[src/rtl/h14tx_pkg.sv]
// Shared HDMI 1.4 period encoding used by the transmit and receive paths.
package h14tx_pkg;

    typedef enum logic [2:0] {
        Control            = 3'd0,
        VideoPreamble      = 3'd1,
        VideoGuard         = 3'd2,
        VideoActive        = 3'd3,
        DataIslandPreamble = 3'd4,
        DataIslandGuard    = 3'd5,
        DataIslandActive   = 3'd6
    } period_t;

endpackage

[src/rtl/h14rx_decoding.sv]
// HDMI 1.4 per-channel TMDS/TERC4/control symbol decoder with period recovery; 1-cycle registered latency, holds on !sym_valid.
// Optional running-disparity check in video active: define H14RX_DISPARITY_CHECK_EN.
module h14rx_decoding
    import h14tx_pkg::*;
#(
    parameter int Chan = 0
) (
    input  logic       clk,
    input  logic       rst_n,
    input  logic [9:0] sym,
    input  logic       sym_valid,
    input  logic [3:0] pre_ctl,
    output period_t    period,
    output logic [1:0] ctl,
    output logic [3:0] data,
    output logic [7:0] video,
    output logic       out_valid,
    output logic       code_err
);

    typedef enum logic [2:0] {
        CTRL,
        V_GUARD,
        V_ACT,
        D_GUARD_L,
        D_ACT,
        D_GUARD_T
    } state_t;

    localparam logic [9:0] VidGuardSym = (Chan == 1) ? 10'b0100110011 : 10'b1011001100;
    localparam logic [9:0] DiGuardSym  = 10'b0100110011;

    state_t     state_q, state_d;
    logic [3:0] count_q, count_d;
    logic [3:0] pre_hold_q, pre_hold_d;
    period_t    period_q, period_d;
    logic [1:0] ctl_q, ctl_d;
    logic [3:0] data_q, data_d;
    logic [7:0] video_q, video_d;
    logic       out_valid_q;
    logic       code_err_q, code_err_d;

    logic       is_ctl;
    logic [1:0] ctl_dec;
    logic       is_terc4;
    logic [3:0] terc4_val;
    logic       is_vguard;
    logic       is_dguard;
    logic [3:0] cnt_upd;
    logic       vid_pre;
    logic       di_pre;
    period_t    ctl_period;

    function automatic logic [7:0] tmds_dec(input logic [9:0] q);
        logic [7:0] b;
        logic [7:0] d;
        b    = q[9] ? ~q[7:0] : q[7:0];
        d[0] = b[0];
        for (int i = 1; i < 8; i++) begin
            d[i] = q[8] ? (b[i] ^ b[i-1]) : ~(b[i] ^ b[i-1]);
        end
        return d;
    endfunction

    always_comb begin
        is_ctl  = 1'b1;
        ctl_dec = 2'b00;
        case (sym)
            10'b1101010100: ctl_dec = 2'b00;
            10'b0010101011: ctl_dec = 2'b01;
            10'b0101010100: ctl_dec = 2'b10;
            10'b1010101011: ctl_dec = 2'b11;
            default:        is_ctl  = 1'b0;
        endcase
    end

    always_comb begin
        is_terc4  = 1'b1;
        terc4_val = 4'h0;
        case (sym)
            10'b1010011100: terc4_val = 4'h0;
            10'b1001100011: terc4_val = 4'h1;
            10'b1011100100: terc4_val = 4'h2;
            10'b1011100010: terc4_val = 4'h3;
            10'b0101110001: terc4_val = 4'h4;
            10'b0100011110: terc4_val = 4'h5;
            10'b0110001110: terc4_val = 4'h6;
            10'b0100111100: terc4_val = 4'h7;
            10'b1011001100: terc4_val = 4'h8;
            10'b0100111001: terc4_val = 4'h9;
            10'b0110011100: terc4_val = 4'hA;
            10'b1011000110: terc4_val = 4'hB;
            10'b1010001110: terc4_val = 4'hC;
            10'b1001110001: terc4_val = 4'hD;
            10'b0101100011: terc4_val = 4'hE;
            10'b1011000011: terc4_val = 4'hF;
            default:        is_terc4  = 1'b0;
        endcase
    end

    // Channel 0 carries HSYNC/VSYNC inside its island guard, so any TERC4 0xC..0xF qualifies.
    always_comb begin
        is_vguard = (sym == VidGuardSym);
        if (Chan == 0) begin
            is_dguard = is_terc4 && (terc4_val[3:2] == 2'b11);
        end else begin
            is_dguard = (sym == DiGuardSym);
        end
    end

    always_comb begin
        if (pre_ctl != pre_hold_q) begin
            cnt_upd = 4'd1;
        end else if (count_q >= 4'd8) begin
            cnt_upd = 4'd8;
        end else begin
            cnt_upd = count_q + 4'd1;
        end
        vid_pre = (count_q >= 4'd8) && (pre_hold_q == 4'b0001);
        di_pre  = (count_q >= 4'd8) && (pre_hold_q == 4'b0101);
        if ((cnt_upd >= 4'd8) && (pre_ctl == 4'b0001)) begin
            ctl_period = VideoPreamble;
        end else if ((cnt_upd >= 4'd8) && (pre_ctl == 4'b0101)) begin
            ctl_period = DataIslandPreamble;
        end else begin
            ctl_period = Control;
        end
    end

`ifdef H14RX_DISPARITY_CHECK_EN
    logic signed [5:0] disp_q, disp_d;
    logic signed [5:0] sym_bal;
    logic signed [5:0] disp_sum;

    always_comb begin
        sym_bal  = $signed({1'b0, 4'($countones(sym)), 1'b0}) - 6'sd10;
        disp_sum = disp_q + sym_bal;
    end
`endif

    always_comb begin
        state_d    = state_q;
        count_d    = count_q;
        pre_hold_d = pre_hold_q;
        period_d   = period_q;
        ctl_d      = ctl_q;
        data_d     = data_q;
        video_d    = video_q;
        code_err_d = 1'b0;
`ifdef H14RX_DISPARITY_CHECK_EN
        disp_d     = disp_q;
`endif
        if (sym_valid) begin
            case (state_q)
                CTRL: begin
                    if (is_ctl) begin
                        ctl_d      = ctl_dec;
                        count_d    = cnt_upd;
                        pre_hold_d = pre_ctl;
                        period_d   = ctl_period;
                    end else if (is_vguard && vid_pre) begin
                        state_d  = V_GUARD;
                        count_d  = 4'd0;
                        period_d = VideoGuard;
                    end else if (is_dguard && di_pre) begin
                        state_d  = D_GUARD_L;
                        count_d  = 4'd0;
                        period_d = DataIslandGuard;
                    end else begin
                        code_err_d = 1'b1;
                        count_d    = 4'd0;
                        period_d   = Control;
                    end
                end
                V_GUARD: begin
                    if (is_vguard) begin
                        state_d  = V_ACT;
                        period_d = VideoGuard;
`ifdef H14RX_DISPARITY_CHECK_EN
                        disp_d   = 6'sd0;
`endif
                    end else begin
                        state_d    = CTRL;
                        count_d    = 4'd0;
                        period_d   = Control;
                        code_err_d = 1'b1;
                    end
                end
                V_ACT: begin
                    if (is_ctl) begin
                        state_d    = CTRL;
                        ctl_d      = ctl_dec;
                        count_d    = 4'd1;
                        pre_hold_d = pre_ctl;
                        period_d   = Control;
                    end else begin
                        video_d  = tmds_dec(sym);
                        period_d = VideoActive;
`ifdef H14RX_DISPARITY_CHECK_EN
                        if ((disp_sum > 6'sd10) || (disp_sum < -6'sd10)) begin
                            code_err_d = 1'b1;
                            disp_d     = 6'sd0;
                        end else begin
                            disp_d = disp_sum;
                        end
`endif
                    end
                end
                D_GUARD_L: begin
                    if (is_dguard) begin
                        state_d  = D_ACT;
                        period_d = DataIslandGuard;
                    end else begin
                        state_d    = CTRL;
                        count_d    = 4'd0;
                        period_d   = Control;
                        code_err_d = 1'b1;
                    end
                end
                D_ACT: begin
                    if (is_dguard) begin
                        state_d  = D_GUARD_T;
                        period_d = DataIslandGuard;
                    end else if (is_ctl) begin
                        state_d    = CTRL;
                        count_d    = 4'd0;
                        period_d   = Control;
                        code_err_d = 1'b1;
                    end else if (is_terc4) begin
                        data_d   = terc4_val;
                        period_d = DataIslandActive;
                    end else begin
                        code_err_d = 1'b1;
                        period_d   = DataIslandActive;
                    end
                end
                D_GUARD_T: begin
                    if (is_ctl) begin
                        state_d    = CTRL;
                        ctl_d      = ctl_dec;
                        count_d    = 4'd1;
                        pre_hold_d = pre_ctl;
                        period_d   = Control;
                    end else if (is_dguard) begin
                        period_d = DataIslandGuard;
                    end else begin
                        state_d    = CTRL;
                        count_d    = 4'd0;
                        period_d   = Control;
                        code_err_d = 1'b1;
                    end
                end
                default: begin
                    state_d  = CTRL;
                    count_d  = 4'd0;
                    period_d = Control;
                end
            endcase
        end
    end

    always_ff @(posedge clk) begin
        if (!rst_n) begin
            state_q     <= CTRL;
            count_q     <= 4'd0;
            pre_hold_q  <= 4'd0;
            period_q    <= Control;
            ctl_q       <= 2'b00;
            data_q      <= 4'h0;
            video_q     <= 8'h00;
            out_valid_q <= 1'b0;
            code_err_q  <= 1'b0;
`ifdef H14RX_DISPARITY_CHECK_EN
            disp_q      <= 6'sd0;
`endif
        end else begin
            state_q     <= state_d;
            count_q     <= count_d;
            pre_hold_q  <= pre_hold_d;
            period_q    <= period_d;
            ctl_q       <= ctl_d;
            data_q      <= data_d;
            video_q     <= video_d;
            out_valid_q <= sym_valid;
            code_err_q  <= code_err_d;
`ifdef H14RX_DISPARITY_CHECK_EN
            disp_q      <= disp_d;
`endif
        end
    end

    assign period    = period_q;
    assign ctl       = ctl_q;
    assign data      = data_q;
    assign video     = video_q;
    assign out_valid = out_valid_q;
    assign code_err  = code_err_q;

endmodule

[config.mk]
export PLATFORM = asap7
export DESIGN_NAME = h14rx_decoding
export DESIGN_NICKNAME = d
export VERILOG_FILES = /design/src/rtl/h14tx_pkg.sv /design/src/rtl/h14rx_decoding.sv
export SDC_FILE = /design/constraint.sdc
export NUM_CORES = 1
export LEC_CHECK = 0
export ABC_AREA = 1
export BUFFER_PORTS_ARGS = -buffer_cell BUFx4_ASAP7_75t_R
export CAP_MARGIN = 20
export CORE_UTILIZATION = 50
export CORNER = BC
export CTS_CLUSTER_SIZE = 25
export DETAILED_ROUTE_END_ITERATION = 8
export GPL_TIMING_DRIVEN = 0
export PLACE_DENSITY = 0.8
export SYNTH_ARGS = -nofsm -noshare
export SYNTH_HDL_FRONTEND = slang
export SYNTH_SLANG_ARGS = --single-unit
[constraint.sdc]
# times in ps, capacitances in fF
create_clock -name clk -period 404 [get_ports clk]
set_input_delay 60.6 -clock clk [delete_from_list [all_inputs] [get_ports clk]]
set_output_delay 60.6 -clock clk [all_outputs]
set_load 0.5 [all_outputs]
Word-level counts from Yosys, hierarchy flattened
Index checks and enable logic that the tools add are counted.
- register bits after elaboration: 30
- input port bits: 17
- output and inout port bits: 19
- logic and storage cells: 137
- add/sub/neg operators: 1
- magnitude comparators: 2
- equal/unequal tests: 38
- muxes and demuxes: 53
- bitwise gates (word level): 17
- reduce and logical (&&, ||, !) cells: 17
- operators by type and width (operator ; count):
    $eq A10 B10 Y1 const B ; 11
    $eq A10 B9 Y1 const B ; 8
    $pmux W4 S15 ; 1
    $mux W3 ; 17
    $mux W4 ; 9
    $pmux W3 S6 ; 2
    $pmux W4 S6 ; 1
    $mux W1 ; 18
    $reduce_or A16 Y1 ; 1
    $eq A10 B8 Y1 const B ; 1
    $ne A2 B2 Y1 const B ; 5
    $reduce_and A5 Y1 ; 2
    $not A1 Y1 ; 9
    $eq A4 B1 Y1 const B ; 2
    $eq A4 B3 Y1 const B ; 2
    $ge A4 B4 Y1 const B ; 2
    $mux W8 ; 1
    $not A8 Y8 ; 1
    $logic_and A1 B1 Y1 ; 7
    $xor A1 B1 Y1 ; 7
    $eq A3 B2 Y1 const B ; 2
    $eq A3 B3 Y1 const B ; 2
    $ne A3 B3 Y1 const B ; 2
    $pmux W2 S3 ; 1
    other kinds (12) ; 14

Longest topological paths before layout
Gate-level depths: netlist of run 1.
- depth in word-level cells: 9
- gate-level depth with buffers: 12
- depth with buffers taken out: 11

Worst setup path before layout of run 1
No wires, ideal clock.
- kind: input port to flip-flop
- start point: in sym[5]
- end point: reg video_q[2] (netlist: video[2])
- setup time: 15.1 ps
- data arrival time: 220.8 ps
- data required time: 388.9 ps
- slack: 168.1 ps
- stages on the path: 11
- buffers on the path: 1
- cell sequence: BUFx4f > INVx1 > NOR2x1 > NAND2x1 > OAI21x1 > NAND2x2 > NAND2x1 > NOR2x2 > INVx4 > OA21x2 > OA21x2
- longest elaborated chain between the ends: 5
- elaborated cells between the ends (all ways): 8
- classes of those cells: eq/ne: 4; mux: 1; bitwise: 1; reduce/logical: 2
- RTL lines (element ; line ; source):
    start: declaration ; h14rx_decoding.sv:10 ; input logic [9:0] sym,
    $eq A10 B10 Y1 (tied with other cells) ; h14rx_decoding.sv:68 ; case (sym)
    $reduce_or A4 Y1 (no line) * ; n/a ;
    $mux W1 * ; h14rx_decoding.sv:68 ;
    $not A1 Y1 (no line) * ; n/a ;
    $reduce_and A3 Y1 (no line) * ; n/a ;
    end signal: assignment ; h14rx_decoding.sv:283 ; video_q <= video_d;
    end: declaration ; h14rx_decoding.sv:39 ; logic [7:0] video_q, video_d;
Every way passes the cells marked *; elsewhere a longest branch is shown, timed or not.
A chain may end at the register's enable or synchronous reset.

Worst setup path after layout of run 1
- start point: in sym[0]
- end point: reg state_q[2]
- longest elaborated chain between the ends: 7
- elaborated cells between the ends (all ways): 40
- classes of those cells: eq/ne: 24; mux: 10; reduce/logical: 6
- RTL lines (element ; line ; source):
    $eq A10 B10 Y1 (tied with other cells) ; h14rx_decoding.sv:80 ; case (sym)
    $pmux W4 S15 / $reduce_or A16 Y1 (equally long branches) ; n/a ;
    $eq A2 B2 Y1 / $mux W1 (equally long branches) ; h14rx_decoding.sv:105, h14rx_decoding.sv:80 ;
    $logic_and A1 B1 Y1 ; h14rx_decoding.sv:105 ; is_dguard = is_terc4 && (terc4_val[3:2] == 2'b11);
    $logic_and A1 B1 Y1 ; h14rx_decoding.sv:165 ; end else if (is_dguard && di_pre) begin
    $ne A3 B3 Y1 (no line) ; n/a ;
    $reduce_and A4 Y1 (no line) ; n/a ;
    end signal: assignment ; h14rx_decoding.sv:277 ; state_q <= state_d;
    end: declaration ; h14rx_decoding.sv:33 ; state_t state_q, state_d;
Parallel ways exist; a longest one is shown, timed or not. The select of a mux whose other input is x is not followed.

==> reports/results.ini, run 1 <==
[place]
dpl_cell_area_um2 = 45.8
portBuffers = 30
globalplace.congestion = 0.576
hpwl_um = 593
dpl.cell_count = 450
pre_cts_slack_ps = 141

[clock_tree]
clk_pin_slew_ps = 24
clk_latency_ps = 38
cts_max_path_buffers = 2
numCtsBuffers = 5
cts_tree = done
cts-root-buf = BUFx2
post_cts_resize_count = 0
htree_levels = 2
cts_setup_buffers = 0
holdBufCountCts = 0
cts.sinks = 30

[floorplan]
die_area_um2 = 122
core_area_um2 = 79.9
num_rows = 33
die_h_um = 11.0
die_w_um = 11.0
pin_count = 36
initial_utilization_pct = 51.1

[global_routing]
grt_util_all_layers_pct = 7.34
grt_pass1_wl_um = 1190
grt-ovfl-total = 0
grt_max_degree = 11
grt_pass1_vias = 2768

[setup_path]
path_cells = BUFx4 -> INVx2 -> NAND2x1 -> NOR2x1 -> NAND2x1 -> AOI21x1 -> NOR2x2 -> INVx6 -> NAND2x2 -> NAND2x2 -> NOR2x2 -> AOI21x1
reg2reg_slack_ps = 184
cp-end-kind = register
worstPathRequired_ps = 432
r2r_cells = 8
crit_type = input pin to register
critical-path-max-stage-delay_ps = 32
crit_path_start_kind = input pin
slowest_stage = NOR2x2
cp.arrival_ps = 249
crit_path_max_fanout = 6

[final_layout]
antenna_cells = 0
design_area_um2 = 46.4
area_growth_pct = 13.8
drive_gt1_share_pct = 30.1
fillerInstances = 438
final-instance-count-excl-fill = 458
utilization_pct = 58.1
layout.nets = 408

[sta]
max_freq_mhz = 4530
setup_viol = 0
setup_tns_ps = 0
whs_ps = 36.4
fin_skew_ps = 3.84
setup_ws_ps = 183
worst_slew_pin_slew_ps = 66.8
period_share_pct = 54.6
period_needed_ps = 221
slew_violations = 0
slew_headroom_pct = 79.1
hold_viol = 0
rsz0062_at_grt = false

[synth]
seq_area_frac_synth_pct = 21.4
netlist_area_um2 = 40.8
syn_inst = 354
synth_cell_types = 35
yosys-top-cells-area = DFFHQNx1 (21%), NAND2x1 (11%), AOI21x1 (8.3%), NOR2x1 (8.1%), INVx1 (5.7%)
ys_seq_elements = 30
synth_top_cell_area_share_pct = 21.4
yosys_warnings = 1
yosysTopAreaCell = DFFHQNx1
avgSynthCellArea_um2 = 0.115
synth_nets = 371

[power_and_ir_drop]
power_mw = 0.379
leakagePower_nw = 29.4
ir_drop_mv = 2.30
powerDensity_nw_per_um2 = 8160

[route]
drt_iter0_markers = 49
drt-total-wl_um = 674
dr_total_vias = 2764
dr.pass1.iters = 3
wl_per_cell_um = 1.47
drcViolationCount = 0
post_drt_via_cell_ratio = 6.03
ant_nets = 0

[hold_path]
hold-path-cell-count = 1
hp-class = register to register

[run]
maxCapViolCount = 0

[outcome]
status = complete, no violations

registers in the layout, indices dropped and copies added, names as in the netlist:
name and flops:
period 3, state_q 3, out_valid 1, ctl 2, code_err 1, data 4, video 8, count_q 4
pre_hold_q 4
path summary, 6_finish.rpt:
path	start	endpoint
min reg2reg	video[7]$_SDFFE_PN0P_	video[7]$_SDFFE_PN0P_
max reg2reg	state_q[2]$_SDFFE_PN0P_	count_q[2]$_SDFFE_PN0P_
max	sym[0]	state_q[2]$_SDFFE_PN0P_
min	video[7]$_SDFFE_PN0P_	video[7]$_SDFFE_PN0P_
Yosys cell counts:
library cell and count:
NOR2x2 9, OR4x1 1, OA21x2 13, BUFx6f 1, BUFx4f 4, BUFx4 1, NOR3x1 7, AOI211x1 3
INVx3 1, INVx2 7, AND2x2 7, INVx1 53, OR4x2 1, OR3x1 3, AND4x2 1, AND3x1 9
AO21x1 16, XOR2x2 12, BUFx12f 1, OR2x2 1, NOR2x1 38, OR5x1 1, AOI21x1 29, NAND3x1 13
OA211x2 3, BUFx2 1, INVx4 2, NAND3x2 1, NAND2x1 53, DFFHQNx1 30, XNOR2x2 3, NAND2x2 9
INVx6 1, OAI21x1 18, INVx8 1
report_power, final:
| part | internal, mW | leakage, nW | switching, mW | total, mW |
|---|---|---|---|---|
| clock | 0.0253 | 0.402 | 0.0430 | 0.0683 |
| sequential | 0.130 | 4.92 | 0.00954 | 0.139 |
| combinational | 0.0718 | 24.1 | 0.0993 | 0.171 |
layer usage:
metal | routed length (µm) | part of all wire, % | GRT usage (%)
M2 | 266 | 39 | 16.3
M3 | 341 | 51 | 15.2
M4 | 48 | 7.1 | 2.20
M5 | 17 | 2.5 | 1.81
M6 | 0 | 0 | 0
M7 | 0 | 0 | 0
cell type report:
type	count	area (µm²)	share of cell area [%]
sequential	30	8.75	18.8
clock buffer	6	0.481	1.04
clock inverter	2	0.146	0.314
timing repair buffer	30	3.06	6.60
inverter	65	3.24	6.97
multi-input combinational	251	27.8	59.8
buffer	8	1.05	2.26
tap	66	1.92	4.15
cells by family (layout without fill, tap and decap cells):
group                     Yosys count  after routing  synth area share (%)
AOI/OAI and AO/OA                  82             82                  22.3
xor gates and xnor gates           15             15                  5.89
buffers and inverters              73            111                  10.5
DFF                                30             30                  21.4
and+or+nand+nor                   154            154                  39.9
worst max-delay path, delay by kind of cell:
| family | cells | cell delay [ps] |
|---|---|---|
| AOI/OAI and AO/OA | 2 | 31 |
| and+or+nand+nor | 7 | 110 |
| buffers and inverters | 3 | 42 |
cells in the final DEF, fill, tap and decap left out, types with 2 or more instances in the layout:
cell type,count
BUFx2,6
XOR2x2,12
OA211x2,3
INVx4,2
OA21x2,13
OR3x1,3
INVx2,7
AOI211x1,3
NAND2x2,9
NOR3x1,7
AOI21x1,29
NAND3x1,13
XNOR2x2,3
NAND2x1,53
INVx1,53
INVx3,3
AND2x2,7
BUFx4f,5
NOR2x2,9
AO21x1,16
DFFHQNx1,30
NOR2x1,38
OAI21x1,18
AND3x1,9
BUFx4,31
No activity file was read; power rests on OpenSTA's default activity.
==> inputs of run 2 (changes only) <==
--- a/config.mk
+++ b/config.mk
@@ -13,7 +13,7 @@
 export CTS_CLUSTER_SIZE = 25
 export DETAILED_ROUTE_END_ITERATION = 8
 export GPL_TIMING_DRIVEN = 0
-export PLACE_DENSITY = 0.8
+export PLACE_DENSITY = 0.82
 export SYNTH_ARGS = -nofsm -noshare
 export SYNTH_HDL_FRONTEND = slang
 export SYNTH_SLANG_ARGS = --single-unit
==> constraint.sdc (replaced) <==
# times in ps, capacitances in fF
create_clock -name clk -period 181 [get_ports clk]
set_input_delay 27.15 -clock clk [delete_from_list [all_inputs] [get_ports clk]]
set_output_delay 27.15 -clock clk [all_outputs]
set_load 0.5 [all_outputs]
==> reports/results.ini, run 2 (synthesis results as in run 1) <==
[route]
drcViolationCount = 0
drt-total-wl_um = 750
ant_nets = 0
wl_m3_um = 377
dr_total_vias = 2978
dr_wl_m4_um = 73
post_drt_via_cell_ratio = 6.17
drt_iter0_markers = 30
dr.pass1.iters = 3
drt-m2-wl_um = 285
wl_per_cell_um = 1.55

[outcome]
status = finished, violations left
violations = setup timing

[global_routing]
grt_max_degree = 11
grt_util_all_layers_pct = 7.93
grt_pass1_vias = 2810
grt-ovfl-total = 0
grt_pass1_wl_um = 1260

[sta]
worst_slew_pin_slew_ps = 44.1
slew_headroom_pct = 86.2
setup_ws_ps = -0.434
rsz0062_at_grt = true
max_freq_mhz = 5510
fin_skew_ps = 4.50
period_share_pct = 100
setup_viol = 1
period_needed_ps = 181
slew_violations = 0
hold_viol = 0

[setup_path]
crit_path_max_fanout = 4
cp-end-kind = register
r2r-end = data[0]$_SDFFE_PN0P_
r2r_start = state_q[2]$_SDFFE_PN0P_
crit_path_start_kind = register
worst-path-buf-inv = 3
critical-path-max-stage-delay_ps = 53
reg2reg_slack_ps = -0.4
cp_top_family = flip-flops
worstPathRequired_ps = 211
cp.arrival_ps = 212
crit_type = register to register
slowest_stage = DFFHQNx2
path_cells = INVx2 -> AND3x4 -> INVx3 -> AOI21x1 -> BUFx6f -> NAND3x2 -> OAI21x1 -> NAND2x1 -> NOR2x1
r2r_cells = 9

[hold_path]
hp-class = input pin to register
hold-path-cell-count = 3
hold_path_end = video[6]$_SDFFE_PN0P_
hp-start = sym[6]

[clock_tree]
cts.sinks = 30
cts-root-buf = BUFx2
numCtsBuffers = 5
cts_tree = done
clk_latency_ps = 40
holdBufCountCts = 0
clk_pin_slew_ps = 26
htree_levels = 2
cts_max_path_buffers = 2

[final_layout]
final_common_cell = NAND2x1
utilization_pct = 64.4
area_growth_pct = 26.1
final-instance-count-excl-fill = 483
antenna_cells = 0
largest_register_ffs = 8
drive_gt1_share_pct = 41.2
mostFrequentLayoutCells = NAND2x1 (46), INVx1 (43), NOR2x1 (33)
layout.nets = 433

[place]
portBuffers = 30
hpwl_um = 607
globalplace.congestion = 0.570
dpl.cell_count = 450

[floorplan]
num_rows = 33
die_area_um2 = 122
core_area_um2 = 79.9
pin_count = 36
die_w_um = 11.0
initial_utilization_pct = 51.1
die_h_um = 11.0

[power_and_ir_drop]
power_mw = 1.05
ir_drop_mv = 5.74
leakagePower_nw = 35.9
powerDensity_nw_per_um2 = 20400

[run]
maxCapViolCount = 0

## run 2: repair_timing
action                     4_1_cts  5_1_grt
pin swaps                        3       20
setup endpoints to repair       18       24
resized for setup                7        9
setup buffers                    8       17
cloned                           0        0
## run 2: per-layer routing
| metal | share of wire [%] | GRT usage [%] |
|---|---|---|
| M4 | 9.7 | 2.56 |
| M7 | 0 | 0 |
| M5 | 1.9 | 1.95 |
| M6 | 0 | 0 |
| M2 | 38 | 17.6 |
| M3 | 50 | 16.2 |
## run 2: worst max path at each step
stage,from,to,depth (start not counted)
5_1_grt,state_q[2]$_SDFFE_PN0P_,data[0]$_SDFFE_PN0P_,9
3_3_place_gp,sym[0],state_q[0]$_SDFFE_PN0P_,12
6_report,state_q[2]$_SDFFE_PN0P_,data[0]$_SDFFE_PN0P_,9
4_1_cts,state_q[1]$_SDFFE_PN0P_,data[0]$_SDFFE_PN0P_,9
3_5_place_dp,sym[0],state_q[0]$_SDFFE_PN0P_,12
2_1_floorplan,sym[8],state_q[0]$_SDFFE_PN0P_,12
## run 2: worst register-to-register path: stages, from the launching register on
cell      delay (ps)
DFFHQNx2          53
INVx2             11
AND3x4            23
INVx3              6
AOI21x1           17
BUFx6f            19
NAND3x2           12
OAI21x1           13
NAND2x1            9
NOR2x1             9
## run 2: final cells by class
cell class	instances	area [µm²]
Timing Repair Buffer	55	5.60
Buffer	8	1.60
Clock buffer	8	1.15
Tap cell	66	1.92
Fill cell	425	28.4
Sequential cell	30	8.78
Multi-Input combinational cell	251	28.9
Inverter	65	3.46
## run 2: report_power, final
group | switching (mW) | internal [mW]
Combinational | 0.255 | 0.224
Clock | 0.0979 | 0.160
Sequential | 0.0208 | 0.291
Total | 0.374 | 0.676
## run 2: through the flow
stage,cell area [µm²],setup WS [ps],hold slack [ps],setup TNS [ps]
after floorplan,42.3,-14.6,30.2,-192
after global placement,47.3,-47.0,36.4,-978
after detailed placement,47.3,-48.9,36.5,-1026
after CTS,49.4,0.210,9.51,0
after global routing,51.5,-4.23,9.44,-18.1
final,51.5,-0.434,9.03,-0.434
